### config.mk
export PLATFORM = asap7
export DESIGN_NAME = mux2a1_cond_l2_flat
export DESIGN_NICKNAME = d
export VERILOG_FILES = /design/src/rtl/mux2a1_cond_l2_pkg.sv /design/src/rtl/mux2a1_cond_l2_if.sv /design/src/rtl/mux2a1_cond_l2_fifo.sv /design/src/rtl/mux2a1_cond_l2.sv /design/src/flat_wrapper.sv
export SDC_FILE = /design/constraint.sdc
export NUM_CORES = 1
export LEC_CHECK = 0
export ABC_CLOCK_PERIOD_IN_PS = 246
export BUFFER_PORTS_ARGS = -buffer_cell BUFx2_ASAP7_75t_R
export CAP_MARGIN = 5
export CORE_MARGIN = 2.5
export CORE_UTILIZATION = 55
export CORNER = TC
export CTS_CLUSTER_SIZE = 28
export DETAILED_ROUTE_END_ITERATION = 8
export PLACE_DENSITY_LB_ADDON = 0.12
export SLEW_MARGIN = 20
export SYNTH_ARGS = -nofsm -noshare
export SYNTH_HDL_FRONTEND = slang
export SYNTH_SLANG_ARGS = --single-unit
### constraint.sdc
# times in ps, capacitances in fF
create_clock -name clk_4f -period 246 [get_ports clk_4f]
set_input_delay 36.9 -clock clk_4f [delete_from_list [all_inputs] [get_ports clk_4f]]
set_output_delay 36.9 -clock clk_4f [all_outputs]
set_load 5 [all_outputs]
### src/rtl/mux2a1_cond_l2_pkg.sv
`default_nettype none
// ============================================================================
// mux_l2_pkg : shared constants and lane-select type for the L2 2-to-1 combiner
// Rev 1.0
// ============================================================================
package mux_l2_pkg;

   localparam int          DEF_DEPTH = 4;
   localparam int          DEF_WIDTH = 8;
   localparam logic [7:0]  IDLE_BYTE = 8'hBC;

   typedef enum logic {
      LANE0 = 1'b0,
      LANE1 = 1'b1
   } lane_sel_t;

   function automatic lane_sel_t toggle_lane(input lane_sel_t l);
      return (l == LANE0) ? LANE1 : LANE0;
   endfunction

endpackage
`default_nettype wire

### src/rtl/mux2a1_cond_l2_if.sv
`default_nettype none
// ============================================================================
// mux2a1_cond_l2_if : two input lanes in, one interleaved stream and status out
// Rev 1.0
// ============================================================================
interface mux2a1_cond_l2_if
   import mux_l2_pkg::*;
#(
   parameter int WIDTH = DEF_WIDTH
);
   logic             valid_in0;
   logic [WIDTH-1:0] data_in0;
   logic             valid_in1;
   logic [WIDTH-1:0] data_in1;
   logic             valid_out;
   logic [WIDTH-1:0] data_out;
   logic             selector;
   logic             full0;
   logic             full1;
   logic             overflow;

   modport slave (
      input  valid_in0, data_in0, valid_in1, data_in1,
      output valid_out, data_out, selector, full0, full1, overflow
   );

   modport master (
      output valid_in0, data_in0, valid_in1, data_in1,
      input  valid_out, data_out, selector, full0, full1, overflow
   );
endinterface
`default_nettype wire

### src/rtl/mux2a1_cond_l2_fifo.sv
`default_nettype none
// ============================================================================
// fifo_lane_l2 : per-lane buffer; a push into a full lane is dropped unless the
// same edge also pops. Rev 1.0
// ============================================================================
module fifo_lane_l2
   import mux_l2_pkg::*;
#(
   parameter int DEPTH = DEF_DEPTH,
   parameter int WIDTH = DEF_WIDTH
) (
   input  wire logic             clk,
   input  wire logic             rst,
   input  wire logic             i_push,
   input  wire logic [WIDTH-1:0] i_data,
   input  wire logic             i_pop,
   output logic      [WIDTH-1:0] o_data,
   output logic                  o_empty,
   output logic                  o_full,
   output logic                  o_drop
);
   localparam int             AW      = (DEPTH > 1) ? $clog2(DEPTH) : 1;
   localparam int             CW      = AW + 1;
   localparam logic [CW-1:0]  C_DEPTH = CW'(DEPTH);

   logic [WIDTH-1:0] r_mem [DEPTH];
   logic [AW-1:0]    r_wr_ptr;
   logic [AW-1:0]    r_rd_ptr;
   logic [CW-1:0]    r_count;

   logic             w_pop;
   logic             w_push_ok;

   assign o_empty   = (r_count == '0);
   assign o_full    = (r_count == C_DEPTH);
   assign o_data    = r_mem[r_rd_ptr];

   assign w_pop     = i_pop && !o_empty;
   // The slot freed by a same-edge pop is what lets a full lane accept a push.
   assign w_push_ok = i_push && (!o_full || w_pop);
   assign o_drop    = i_push && !w_push_ok;

   always_ff @(posedge clk) begin
      if (w_push_ok) begin
         r_mem[r_wr_ptr] <= i_data;
      end
   end

   always_ff @(posedge clk or posedge rst) begin
      if (rst) begin
         r_wr_ptr <= '0;
         r_rd_ptr <= '0;
         r_count  <= '0;
      end else begin
         if (w_push_ok) begin
            r_wr_ptr <= r_wr_ptr + 1'b1;
         end
         if (w_pop) begin
            r_rd_ptr <= r_rd_ptr + 1'b1;
         end
         case ({w_push_ok, w_pop})
            2'b10:   r_count <= r_count + 1'b1;
            2'b01:   r_count <= r_count - 1'b1;
            default: r_count <= r_count;
         endcase
      end
   end

endmodule
`default_nettype wire

### src/rtl/mux2a1_cond_l2.sv
`default_nettype none
// ============================================================================
// mux2a1_cond_l2 : strict lane0/lane1 interleaver; MUXL2_IDLE_FILL_EN drives
// IDLE_BYTE on data_out while valid_out is low. Rev 1.0
// ============================================================================
module mux2a1_cond_l2
   import mux_l2_pkg::*;
#(
   parameter int DEPTH = DEF_DEPTH,
   parameter int WIDTH = DEF_WIDTH
) (
   input  wire logic        clk_4f,
   input  wire logic        reset,
   mux2a1_cond_l2_if.slave  bus
);
`ifdef MUXL2_IDLE_FILL_EN
   localparam logic [WIDTH-1:0] C_RST_DATA = WIDTH'(IDLE_BYTE);
`else
   localparam logic [WIDTH-1:0] C_RST_DATA = '0;
`endif

   logic             w_empty0, w_empty1;
   logic             w_full0,  w_full1;
   logic             w_drop0,  w_drop1;
   logic [WIDTH-1:0] w_head0,  w_head1;
   logic             w_pop0,   w_pop1;

   logic             w_head_empty;
   logic [WIDTH-1:0] w_head;
   logic             w_pop;
   lane_sel_t        w_sel_nxt;

   lane_sel_t        r_sel;
   logic             r_valid;
   logic [WIDTH-1:0] r_data;
   logic             r_ovf;

   fifo_lane_l2 #(.DEPTH(DEPTH), .WIDTH(WIDTH)) u_lane0 (
      .clk     (clk_4f),
      .rst     (reset),
      .i_push  (bus.valid_in0),
      .i_data  (bus.data_in0),
      .i_pop   (w_pop0),
      .o_data  (w_head0),
      .o_empty (w_empty0),
      .o_full  (w_full0),
      .o_drop  (w_drop0)
   );

   fifo_lane_l2 #(.DEPTH(DEPTH), .WIDTH(WIDTH)) u_lane1 (
      .clk     (clk_4f),
      .rst     (reset),
      .i_push  (bus.valid_in1),
      .i_data  (bus.data_in1),
      .i_pop   (w_pop1),
      .o_data  (w_head1),
      .o_empty (w_empty1),
      .o_full  (w_full1),
      .o_drop  (w_drop1)
   );

   assign w_head_empty = (r_sel == LANE0) ? w_empty0 : w_empty1;
   assign w_head       = (r_sel == LANE0) ? w_head0  : w_head1;
   assign w_pop0       = w_pop && (r_sel == LANE0);
   assign w_pop1       = w_pop && (r_sel == LANE1);

   // Stall on the expected lane rather than skip: that is what keeps byte order.
   always_comb begin
      w_pop     = 1'b0;
      w_sel_nxt = r_sel;
      if (!w_head_empty) begin
         w_pop     = 1'b1;
         w_sel_nxt = toggle_lane(r_sel);
      end
   end

   always_ff @(posedge clk_4f or posedge reset) begin
      if (reset) begin
         r_sel <= LANE0;
      end else begin
         r_sel <= w_sel_nxt;
      end
   end

   always_ff @(posedge clk_4f or posedge reset) begin
      if (reset) begin
         r_valid <= 1'b0;
         r_data  <= C_RST_DATA;
         r_ovf   <= 1'b0;
      end else begin
         r_valid <= w_pop;
         if (w_pop) begin
            r_data <= w_head;
`ifdef MUXL2_IDLE_FILL_EN
         end else begin
            r_data <= WIDTH'(IDLE_BYTE);
`endif
         end
         r_ovf <= r_ovf | w_drop0 | w_drop1;
      end
   end

   assign bus.valid_out = r_valid;
   assign bus.data_out  = r_data;
   assign bus.selector  = (r_sel == LANE1);
   assign bus.full0     = w_full0;
   assign bus.full1     = w_full1;
   assign bus.overflow  = r_ovf;

endmodule
`default_nettype wire

### src/flat_wrapper.sv
// flat-port wrapper written by rule: the top's interface ports become plain ports
module mux2a1_cond_l2_flat import mux_l2_pkg::*;
#(
   parameter int DEPTH = DEF_DEPTH,
   parameter int WIDTH = DEF_WIDTH
)
  (clk_4f, reset, bus_valid_in0, bus_data_in0, bus_valid_in1, bus_data_in1, bus_valid_out, bus_data_out, bus_selector, bus_full0, bus_full1, bus_overflow);
  mux2a1_cond_l2_if #(.WIDTH(WIDTH)) bus_i ();
  input  wire logic clk_4f;
  input  wire logic reset;
  input wire logic [$bits(bus_i.valid_in0)-1:0] bus_valid_in0;
  input wire logic [$bits(bus_i.data_in0)-1:0] bus_data_in0;
  input wire logic [$bits(bus_i.valid_in1)-1:0] bus_valid_in1;
  input wire logic [$bits(bus_i.data_in1)-1:0] bus_data_in1;
  output wire logic [$bits(bus_i.valid_out)-1:0] bus_valid_out;
  output wire logic [$bits(bus_i.data_out)-1:0] bus_data_out;
  output wire logic [$bits(bus_i.selector)-1:0] bus_selector;
  output wire logic [$bits(bus_i.full0)-1:0] bus_full0;
  output wire logic [$bits(bus_i.full1)-1:0] bus_full1;
  output wire logic [$bits(bus_i.overflow)-1:0] bus_overflow;
  assign bus_i.valid_in0 = bus_valid_in0;
  assign bus_i.data_in0 = bus_data_in0;
  assign bus_i.valid_in1 = bus_valid_in1;
  assign bus_i.data_in1 = bus_data_in1;
  assign bus_valid_out = bus_i.valid_out;
  assign bus_data_out = bus_i.data_out;
  assign bus_selector = bus_i.selector;
  assign bus_full0 = bus_i.full0;
  assign bus_full1 = bus_i.full1;
  assign bus_overflow = bus_i.overflow;
  mux2a1_cond_l2 #(.DEPTH(DEPTH), .WIDTH(WIDTH)) u_core (.clk_4f(clk_4f), .reset(reset), .bus(bus_i));
endmodule
==> results_dict.tcl, run 1 <==
set metrics [dict create \
    cp_data_required_time_ps 298 \
    grt_max_degree 35 \
    syn_area_sq_um 64.7 \
    rsz0062_at_grt "yes" \
    synth_comb_area_leader "compound AO/OA/AOI/OAI gates" \
    dieArea_sq_um 251 \
    synthArstFlopShare_pct 28.1 \
    crit_path_end_kind "register" \
    synth_compound_area_share_pct 23.1 \
    die_x_um 15.8 \
    critPathSlowestCell "DFFASRHQNx1" \
    synthXorXnorAreaFrac_pct 1.98 \
    start_kind "register" \
    routed_wl_mm 1.24 \
    cts_tree "built" \
    viasPerCell 6.73 \
    tightest_slew_ps 113 \
    fin_crit_ps 253 \
    ys.flop_type "DFFHQNx1" \
    layout_common_cells "90 x INVx1, 67 x AND3x1, 64 x DFFHQNx1" \
    postRouteAntennaNets 0 \
    core_sq_um 114 \
    drt-pass1-iter-count 3 \
    syn_inst 495 \
    cts_buffer_depth 2 \
    max-vdd-ir-drop_mv 13.8 \
    vias 4478 \
    final-setup-viol-count 47 \
    cts_inserted_buffers 9 \
    power_density_mw_per_mm2 33600 \
    pwr-share-seq_pct 36.4 \
    portBuffers 32 \
    cts.reportedPaths.clkPinSlew_ps 26 \
    max_slew_margin_pct 64.5 \
    drtIter0Drc 85 \
    fillers 655 \
    diodes 0 \
    synthAdderAreaFrac_pct 0 \
    dp.final_hpwl_um 864 \
    nNetsFinal 602 \
    path_cells "NAND2x2 > BUFx3 > OA31x2 > BUFx6f > AND3x1 > AO21x2" \
    cts_htree_levels 3 \
    yosys.area_share.simple_pct 20.8 \
    critPathTopFamily "flip-flops" \
    track_usage_pct 5.89 \
    synth_cell_types 33 \
    ios 33 \
    p_sw_mw 0.900 \
    path_buf_inv 2 \
    worstPathArrival_ps 305 \
    rows 39 \
    clkSinkCount 89 \
    internal_power_mw 1.62 \
    mostFrequentLayoutCell "INVx1" \
    violations "setup timing" \
    grt_first_pass_wirelength_mm 1.93 \
    routedWlPerCell_um 1.86 \
    post-route-util_pct 65.9 \
    areaGrowthSynthToFinish_pct 15.8 \
    ys_ff_latch 89 \
    drc_errors 0 \
    synth_area_per_cell_sq_um 0.131 \
    skew_ps 4.81 \
    cp_max_fo 10 \
    fmax_mhz 3960 \
    setup_slack_ps -6.83 \
    yosys_warnings 1 \
    initial_core_util_pct 56.9 \
    p_leak_nw 58.2 \
    grt_overflow 0 \
    drive_gt1_share_pct 35.3 \
    root_buffer "BUFx4" \
    hold_violations 0 \
    drv_slew 0 \
    hold_slack_ps 6.92 \
    ys_seq_area_share_pct 43.5 \
    drv_cap 0 \
    clock_latency_ps 65 \
    gp_congestion 0.529 \
    outcome "finished, violations left" \
    slowest_delay_ps 75 \
    multi_input_area_sq_um 30.4 \
    crit_type "reg2reg" \
    fp.dieH_um 15.8 \
    sw_frac_of_total_pct 35.8 \
    clkPwrFrac_pct 10.7 \
    period_share_pct 103 \
    hp-class "in2reg" \
    grt_pass1_vias 4043 \
    combPwrFrac_pct 52.9 \
    regArea_sq_um 28.1 \
]
[flip-flops by register name (all words and copies together) (netlist names)]
| name | cells |
|---|---|
| u_core.bus.valid_out | 1 |
| u_core.u_lane0.r_count | 3 |
| u_core.u_lane0.r_mem | 32 |
| u_core.u_lane0.r_rd_ptr | 2 |
| u_core.u_lane0.r_wr_ptr | 2 |
| u_core.u_lane1.r_count | 3 |
| u_core.bus.data_out | 8 |
| u_core.u_lane1.r_wr_ptr | 2 |
| u_core.u_lane1.r_mem | 32 |
| u_core.u_lane1.r_rd_ptr | 2 |
| u_core.bus.selector | 1 |
| u_core.bus.overflow | 1 |
[metrics by stage]
stage / std cells / worst slack (ps) / total power [mW] / setup TNS [ps] / area [sq um]
finish: 665 / -6.83 / 2.52 / -162 / 74.9
global route: 665 / -12.0 / 2.61 / -473 / 74.9
CTS: 658 / -6.47 / 2.49 / -65.8 / 73.9
detailed placement: 631 / -1.60 / 2.18 / -3.74 / 70.2
global placement: 631 / 3.89 / 2.17 / 0 / 70.2
floorplan: 519 / 2.67 / 2.04 / 0 / 65.8
[Yosys cell counts, types with 2 or more instances]
| cell | instances | area (sq um) |
|---|---|---|
| BUFx3 | 4 | 0.350 |
| AND4x1 | 4 | 0.408 |
| XNOR2x2 | 7 | 1.12 |
| AO21x1 | 44 | 3.85 |
| DFFHQNx1 | 64 | 18.7 |
| AOI221x1 | 8 | 1.63 |
| BUFx6f | 11 | 1.60 |
| INVx1 | 91 | 3.98 |
| BUFx2 | 6 | 0.437 |
| AO221x1 | 4 | 0.583 |
| AO21x2 | 40 | 4.08 |
| OA211x2 | 18 | 2.10 |
| NAND2x1 | 25 | 2.19 |
| OA21x2 | 8 | 0.816 |
| AND2x4 | 2 | 0.292 |
| NOR2x1 | 7 | 0.612 |
| OR3x1 | 12 | 1.05 |
| DFFASRHQNx1 | 25 | 9.48 |
| AND2x2 | 26 | 2.27 |
| BUFx4f | 2 | 0.233 |
| NAND2x2 | 2 | 0.292 |
| AND3x1 | 67 | 5.86 |
| AO22x1 | 7 | 0.919 |
| OA31x2 | 2 | 0.437 |
[what timing repair did]
item	in CTS	in global routing
setup endpoints to repair	11	63
cloned	4	2
resized for setup	21	12
hold buffers	2	0
setup buffers	5	5
pin swaps	2	3
hold endpoints to repair	3	0
[logic make-up after synthesis]
group,Yosys count
buffers and inverters,115
XOR/XNOR,8
other,1
AND/OR/NAND/NOR,148
AO/OA/AOI/OAI,134
flip-flops,89
[final timing paths]
kind | to | slack [ps] | start | cells past startpoint
max | u_core.u_lane0.r_mem[1][5] | -7 | u_core.u_lane0.r_count[0] | 6
min in group asynchronous | u_core.u_lane0.r_count[1] | 16 | reset | 4
max reg2reg | u_core.u_lane0.r_mem[1][5] | -7 | u_core.u_lane0.r_count[0] | 6
max in group asynchronous | u_core.u_lane0.r_wr_ptr[1] | 200 | reset | 4
min reg2reg | u_core.u_lane1.r_mem[3][1] | 65 | u_core.u_lane1.r_mem[3][1] | 2
min | u_core.u_lane1.r_mem[2][0] | 7 | bus_data_in1[0] | 3
[cell type report]
cell class                      count  area share, %
Clock buffer                       15           2.36
Clock inverter                      1         0.0973
Inverter                           91           5.33
Multi-Input combinational cell    293           40.5
Sequential cell                    89           37.6
Tap cell                           78           3.04
Tie cell                           25           1.46
Timing Repair Buffer               73           9.60
[power groups by stage]
stage               Combinational [mW]  Sequential [mW]  Clock [mW]
finish                            1.33            0.916       0.269
CTS                               1.30            0.917       0.271
global placement                  1.23            0.933           0
floorplan                         1.12            0.922           0
global route                      1.40            0.929       0.284
detailed placement                1.24            0.936           0
[worst register-to-register path: cells and delay by family (launching register included)]
| family | cells | stage delay [ps] |
|---|---|---|
| flip-flops | 1 | 75 |
| AO/OA/AOI/OAI | 2 | 61 |
| AND/OR/NAND/NOR | 2 | 49 |
| buffers and inverters | 2 | 56 |
[routing by layer]
metal	track usage (%)	part of all wire (%)	up-vias	wire (um)
M6	0	0	0	0
M1	-	-	1807	-
M7	0	0	-	0
M2	14.0	41	2423	508
M5	1.41	2.3	0	29
M3	11.0	45	228	561
M4	2.29	11	20	136
Note: power is estimated with default switching activity, not from simulation.
==> run 2: changes to the inputs <==
- CORE_ASPECT_RATIO: not set -> 1.75
- CORE_UTILIZATION: 55 -> 25
==> results_dict.tcl, run 2 (synthesized netlist as in run 1, its figures left out) <==
set metrics [dict create \
    skew_ps 4.76 \
    cts_tree "built" \
    max-vdd-ir-drop_mv 5.62 \
    cp_data_required_time_ps 298 \
    drv_slew 0 \
    vias 4555 \
    fin_crit_ps 254 \
    drtIter0Drc 81 \
    drc_errors 0 \
    grt_first_pass_wirelength_mm 2.40 \
    setup_slack_ps -8.46 \
    final-setup-viol-count 17 \
    hold_violations 0 \
    rsz0062_at_grt "yes" \
    initial_core_util_pct 25.4 \
    wl_m4_um 82 \
    worstPathArrival_ps 307 \
    cts.reportedPaths.clkPinSlew_ps 27 \
    viasPerCell 5.92 \
    cts_buffer_depth 2 \
    preCtsSetupSlack_ps -11.6 \
    drt-pass1-iter-count 4 \
    violations "setup timing" \
    power_density_mw_per_mm2 32800 \
    die_x_um 17.2 \
    mostFrequentLayoutCell "INVx1" \
    postRouteAntennaNets 0 \
    core_sq_um 255 \
    dp.final_hpwl_mm 1.14 \
    gp_congestion 0.519 \
    rows 78 \
    crit_type "reg2reg" \
    ios 33 \
    fp.dieH_um 26.3 \
    grt_overflow 0 \
    fillers 1269 \
    fmax_mhz 3930 \
    top_layer_used "M5" \
    wl_m2_um 613 \
    crit_path_end_kind "register" \
    grt_pass1_vias 4359 \
    clock_latency_ps 68 \
    portBuffers 32 \
    clkSinkCount 89 \
    period_share_pct 103 \
    start_kind "register" \
    drive_gt1_share_pct 38.8 \
    layout_common_cells "89 x INVx1, 67 x AND3x1, 64 x DFFHQNx1" \
    routed_wl_mm 1.62 \
    max_slew_margin_pct 77.2 \
    p_leak_nw 60.9 \
    root_buffer "BUFx4" \
    outcome "finished, violations left" \
    tightest_slew_ps 73.1 \
    routedWlPerCell_um 2.10 \
    hp-class "in2async" \
    route.m3.wl_um 882 \
    track_usage_pct 4.27 \
    areaGrowthSynthToFinish_pct 22.8 \
    fin_tns_setup_ps -88.2 \
    nNetsFinal 629 \
    cp_max_fo 6 \
    dieArea_sq_um 451 \
    cts_inserted_buffers 9 \
    grt_max_degree 35 \
    diodes 0 \
    drv_cap 0 \
    cts_htree_levels 3 \
]
run 2: cell count changes in the layout (fill, tap and decap cells not counted), moves of 2 or more:
cell,before,now
BUFx6f,18,14
BUFx4f,2,4
NAND2x1,22,18
NAND2x2,5,10
BUFx10,2,0
BUFx2,33,48
BUFx3,22,35
run 2: worst max-delay path: stages (launching register included):
cell,delay (ps)
DFFASRHQNx1,73
NAND2x2,22
BUFx3,21
OA31x2,37
BUFx6f,27
BUFx12f,19
AO21x1,18
AND2x2,20
run 2: what timing repair did:
| action | CTS | global route |
|---|---|---|
| pin swaps | 3 | 11 |
| gates cloned | 2 | 3 |
| setup buffers | 7 | 12 |
| resized for setup | 20 | 18 |
| setup endpoints to repair | 47 | 64 |
| hold buffers | 12 | 6 |
| hold endpoints to repair | 26 | 12 |
run 2: routing by layer:
layer,vias up,GRT usage (%)
M1,1858,-
M2,2534,8.21
M3,137,9.45
M4,26,1.35
M5,0,1.55
M6,0,0
M7,-,0
run 2: report_power, final:
part	internal (mW)	total (mW)	switching, mW
Combinational	0.719	1.40	0.680
Sequential	0.797	0.917	0.119
Clock	0.131	0.288	0.157
Total	1.65	2.60	0.956
run 2: final cells by class:
class                      count  area [sq um]  area share [%]
inverter                      91          4.01            5.04
sequential                    89          28.1            35.4
multi-input combinational    293          30.5            38.4
clock buffer                  13          1.66            2.09
tie                           25          1.09            1.38
timing repair buffer         100          9.29            11.7
clock inverter                 2         0.219           0.275
tap                          156          4.55            5.72
run 2: through the flow:
step / hold slack [ps] / instances / power [mW] / util, % / instance area (sq um)
2_1_floorplan: 47.7 / 519 / 2.04 / - / 65.8
3_3_place_gp: 49.2 / 714 / 2.24 / 28.6 / 72.8
3_5_place_dp: 49.8 / 714 / 2.24 / 28.6 / 72.8
4_1_cts: 0.0795 / 750 / 2.59 / 30.3 / 77.1
5_1_grt: 2.27 / 769 / 2.72 / 31.2 / 79.5
6_report: 7.55 / 769 / 2.60 / 31.2 / 79.5
run 2: worst paths after layout:
check,start,depth (start not counted),to,slack (ps)
min in group clk_4f,bus_data_in1[4],3,u_core.u_lane1.r_mem[3][4],12
worst max register to register,u_core.u_lane0.r_count[0],7,u_core.u_lane0.r_wr_ptr[1],-8
worst min-delay path,reset,4,u_core.bus.overflow,8
worst max-delay path,u_core.u_lane0.r_count[0],7,u_core.u_lane0.r_wr_ptr[1],-8
max in group asynchronous,reset,5,u_core.bus.data_out[2],162
worst min register to register,u_core.u_lane1.r_mem[1][7],2,u_core.u_lane1.r_mem[1][7],65
==> run 3: changes to the inputs <==
- CORE_UTILIZATION: 25 -> 30
==> results_dict.tcl, run 3 (synthesized netlist as in run 1, its figures left out) <==
set metrics [dict create \
    final-setup-viol-count 28 \
    core_sq_um 211 \
    min_path_cells 3 \
    cp_max_fo 2 \
    viasPerCell 5.95 \
    drv_cap 0 \
    clkSinkCount 89 \
    rrSetupSlack_ps -6 \
    worstPathArrival_ps 216 \
    diodes 0 \
    initial_core_util_pct 30.6 \
    grt_max_degree 35 \
    setup_slack_ps -6.67 \
    fmax_mhz 3960 \
    postRouteAntennaNets 0 \
    layout_common_cells "90 x INVx1, 67 x AND3x1, 64 x DFFHQNx1" \
    preCtsSetupSlack_ps -2.54 \
    drc_errors 0 \
    p_leak_nw 59.5 \
    post-route-util_pct 37.0 \
    max-vdd-ir-drop_mv 8.80 \
    track_usage_pct 4.26 \
    start_kind "register" \
    critPathSlowestCell "DFFASRHQNx1" \
    fin_area_sq_um 78.1 \
    clock_latency_ps 67 \
    nNetsFinal 614 \
    grt_first_pass_wirelength_mm 2.12 \
    hold_end "u_core.u_lane1.r_mem[1][7]" \
    worstReg2RegStart "u_core.u_lane1.r_count[1]" \
    path_depth 4 \
    critPathTopFamily "flip-flops" \
    grt_overflow 0 \
    dieArea_sq_um 393 \
    drv_slew 0 \
    max_slew_margin_pct 67.5 \
    crit_top_cell "BUFx6f" \
    cts_buffer_depth 2 \
    crit_path_end_kind "primary output" \
    routedWlPerCell_um 1.92 \
    drtIter0Drc 114 \
    mostFrequentLayoutCell "INVx1" \
    areaGrowthSynthToFinish_pct 20.7 \
    fin_tns_setup_ps -91.2 \
    violations "setup timing" \
    cts.reportedPaths.clkPinSlew_ps 29 \
    path_buf_inv 2 \
    reg2regPathDepth 6 \
    rsz0062_at_grt "yes" \
    min_from "bus_data_in1[7]" \
    grt_pass1_vias 3976 \
    hold_violations 0 \
    outcome "finished, violations left" \
    fin_crit_ps 253 \
    setup.worst_path.start "u_core.u_lane1.r_count[0]" \
    path_cells "NAND2x2 > BUFx6f > NOR2x2 > BUFx6f" \
    drt-pass1-iter-count 4 \
    drive_gt1_share_pct 37.6 \
    crit_type "reg2out" \
    rows 71 \
    ios 33 \
    gp_congestion 0.503 \
    slowest_delay_ps 74 \
    power_density_mw_per_mm2 33500 \
    cts_htree_levels 3 \
    routed_wl_mm 1.42 \
    cts_inserted_buffers 9 \
    hp-class "in2reg" \
    vias 4411 \
    die_x_um 16.1 \
    dp.final_hpwl_mm 1.04 \
    tightest_slew_ps 104 \
    r2r_end "u_core.u_lane1.r_mem[2][6]" \
    dpl-instance-area_sq_um 71.8 \
    skew_ps 5.25 \
    fp.dieH_um 24.4 \
    cts_tree "built" \
    cp_data_required_time_ps 209 \
    portBuffers 32 \
    period_share_pct 103 \
    root_buffer "BUFx4" \
]
## run 3: changes by cell type in the layout (fill, tap and decap cells not counted), sizes merged
| cell | delta |
|---|---|
| NAND2 | -1 |
| CKINVDC | +1 |
| BUF | -14 |
## run 3: worst max path at each step
stage,slack [ps],end
6_report,-7,bus_full1
3_3_place_gp,2,u_core.bus.data_out[0]
2_1_floorplan,3,u_core.u_lane1.r_mem[0][0]
4_1_cts,-11,bus_full1
3_5_place_dp,-3,u_core.bus.data_out[0]
5_1_grt,-15,bus_full1
## run 3: repair_timing
item,4_1_cts,5_1_grt
cloned,1,3
resized for setup,21,15
endpoints found under the setup margin,5,45
hold endpoints to repair,28,20
hold buffers,4,10
setup buffers,7,7
pin swaps,9,19
## run 3: where the power goes
group	switching, mW	total [mW]	internal [mW]
clock network	0.160	0.331	0.171
registers	0.119	0.917	0.797
logic	0.661	1.37	0.705
## run 3: worst reg2reg max path, stage by stage (launching register included)
cell,delay (ps)
DFFASRHQNx1,73
NAND2x2,15
BUFx3,21
OA31x2,42
BUFx6f,34
NAND2x2,26
AO21x2,30
## run 3: through the flow
stage | hold WS, ps | std cells | power, mW
floorplan | 47.7 | 519 | 2.04
global placement | 64.6 | 694 | 2.19
detailed placement | 65.1 | 694 | 2.20
CTS | 0.272 | 722 | 2.59
global route | 0.554 | 741 | 2.72
finish | 3.98 | 741 | 2.61
## run 3: layout make-up
class,instances,area (sq um)
flip-flops and latches,89,28.1
clock buffers,13,2.04
tie cells,25,1.09
multi-input cells,292,30.5
inverters,91,3.99
clock inverters,3,0.496
well taps,142,4.14
repair buffers,86,7.71
fillers,1055,133
## run 3: metal layers
metal | vias up | wire length (um) | global-route usage, %
M1 | 1828 | - | -
M2 | 2427 | 555 | 8.45
M3 | 131 | 750 | 9.09
M4 | 25 | 81 | 1.66
M5 | 0 | 35 | 1.41
M6 | 0 | 0 | 0
M7 | - | 0 | 0
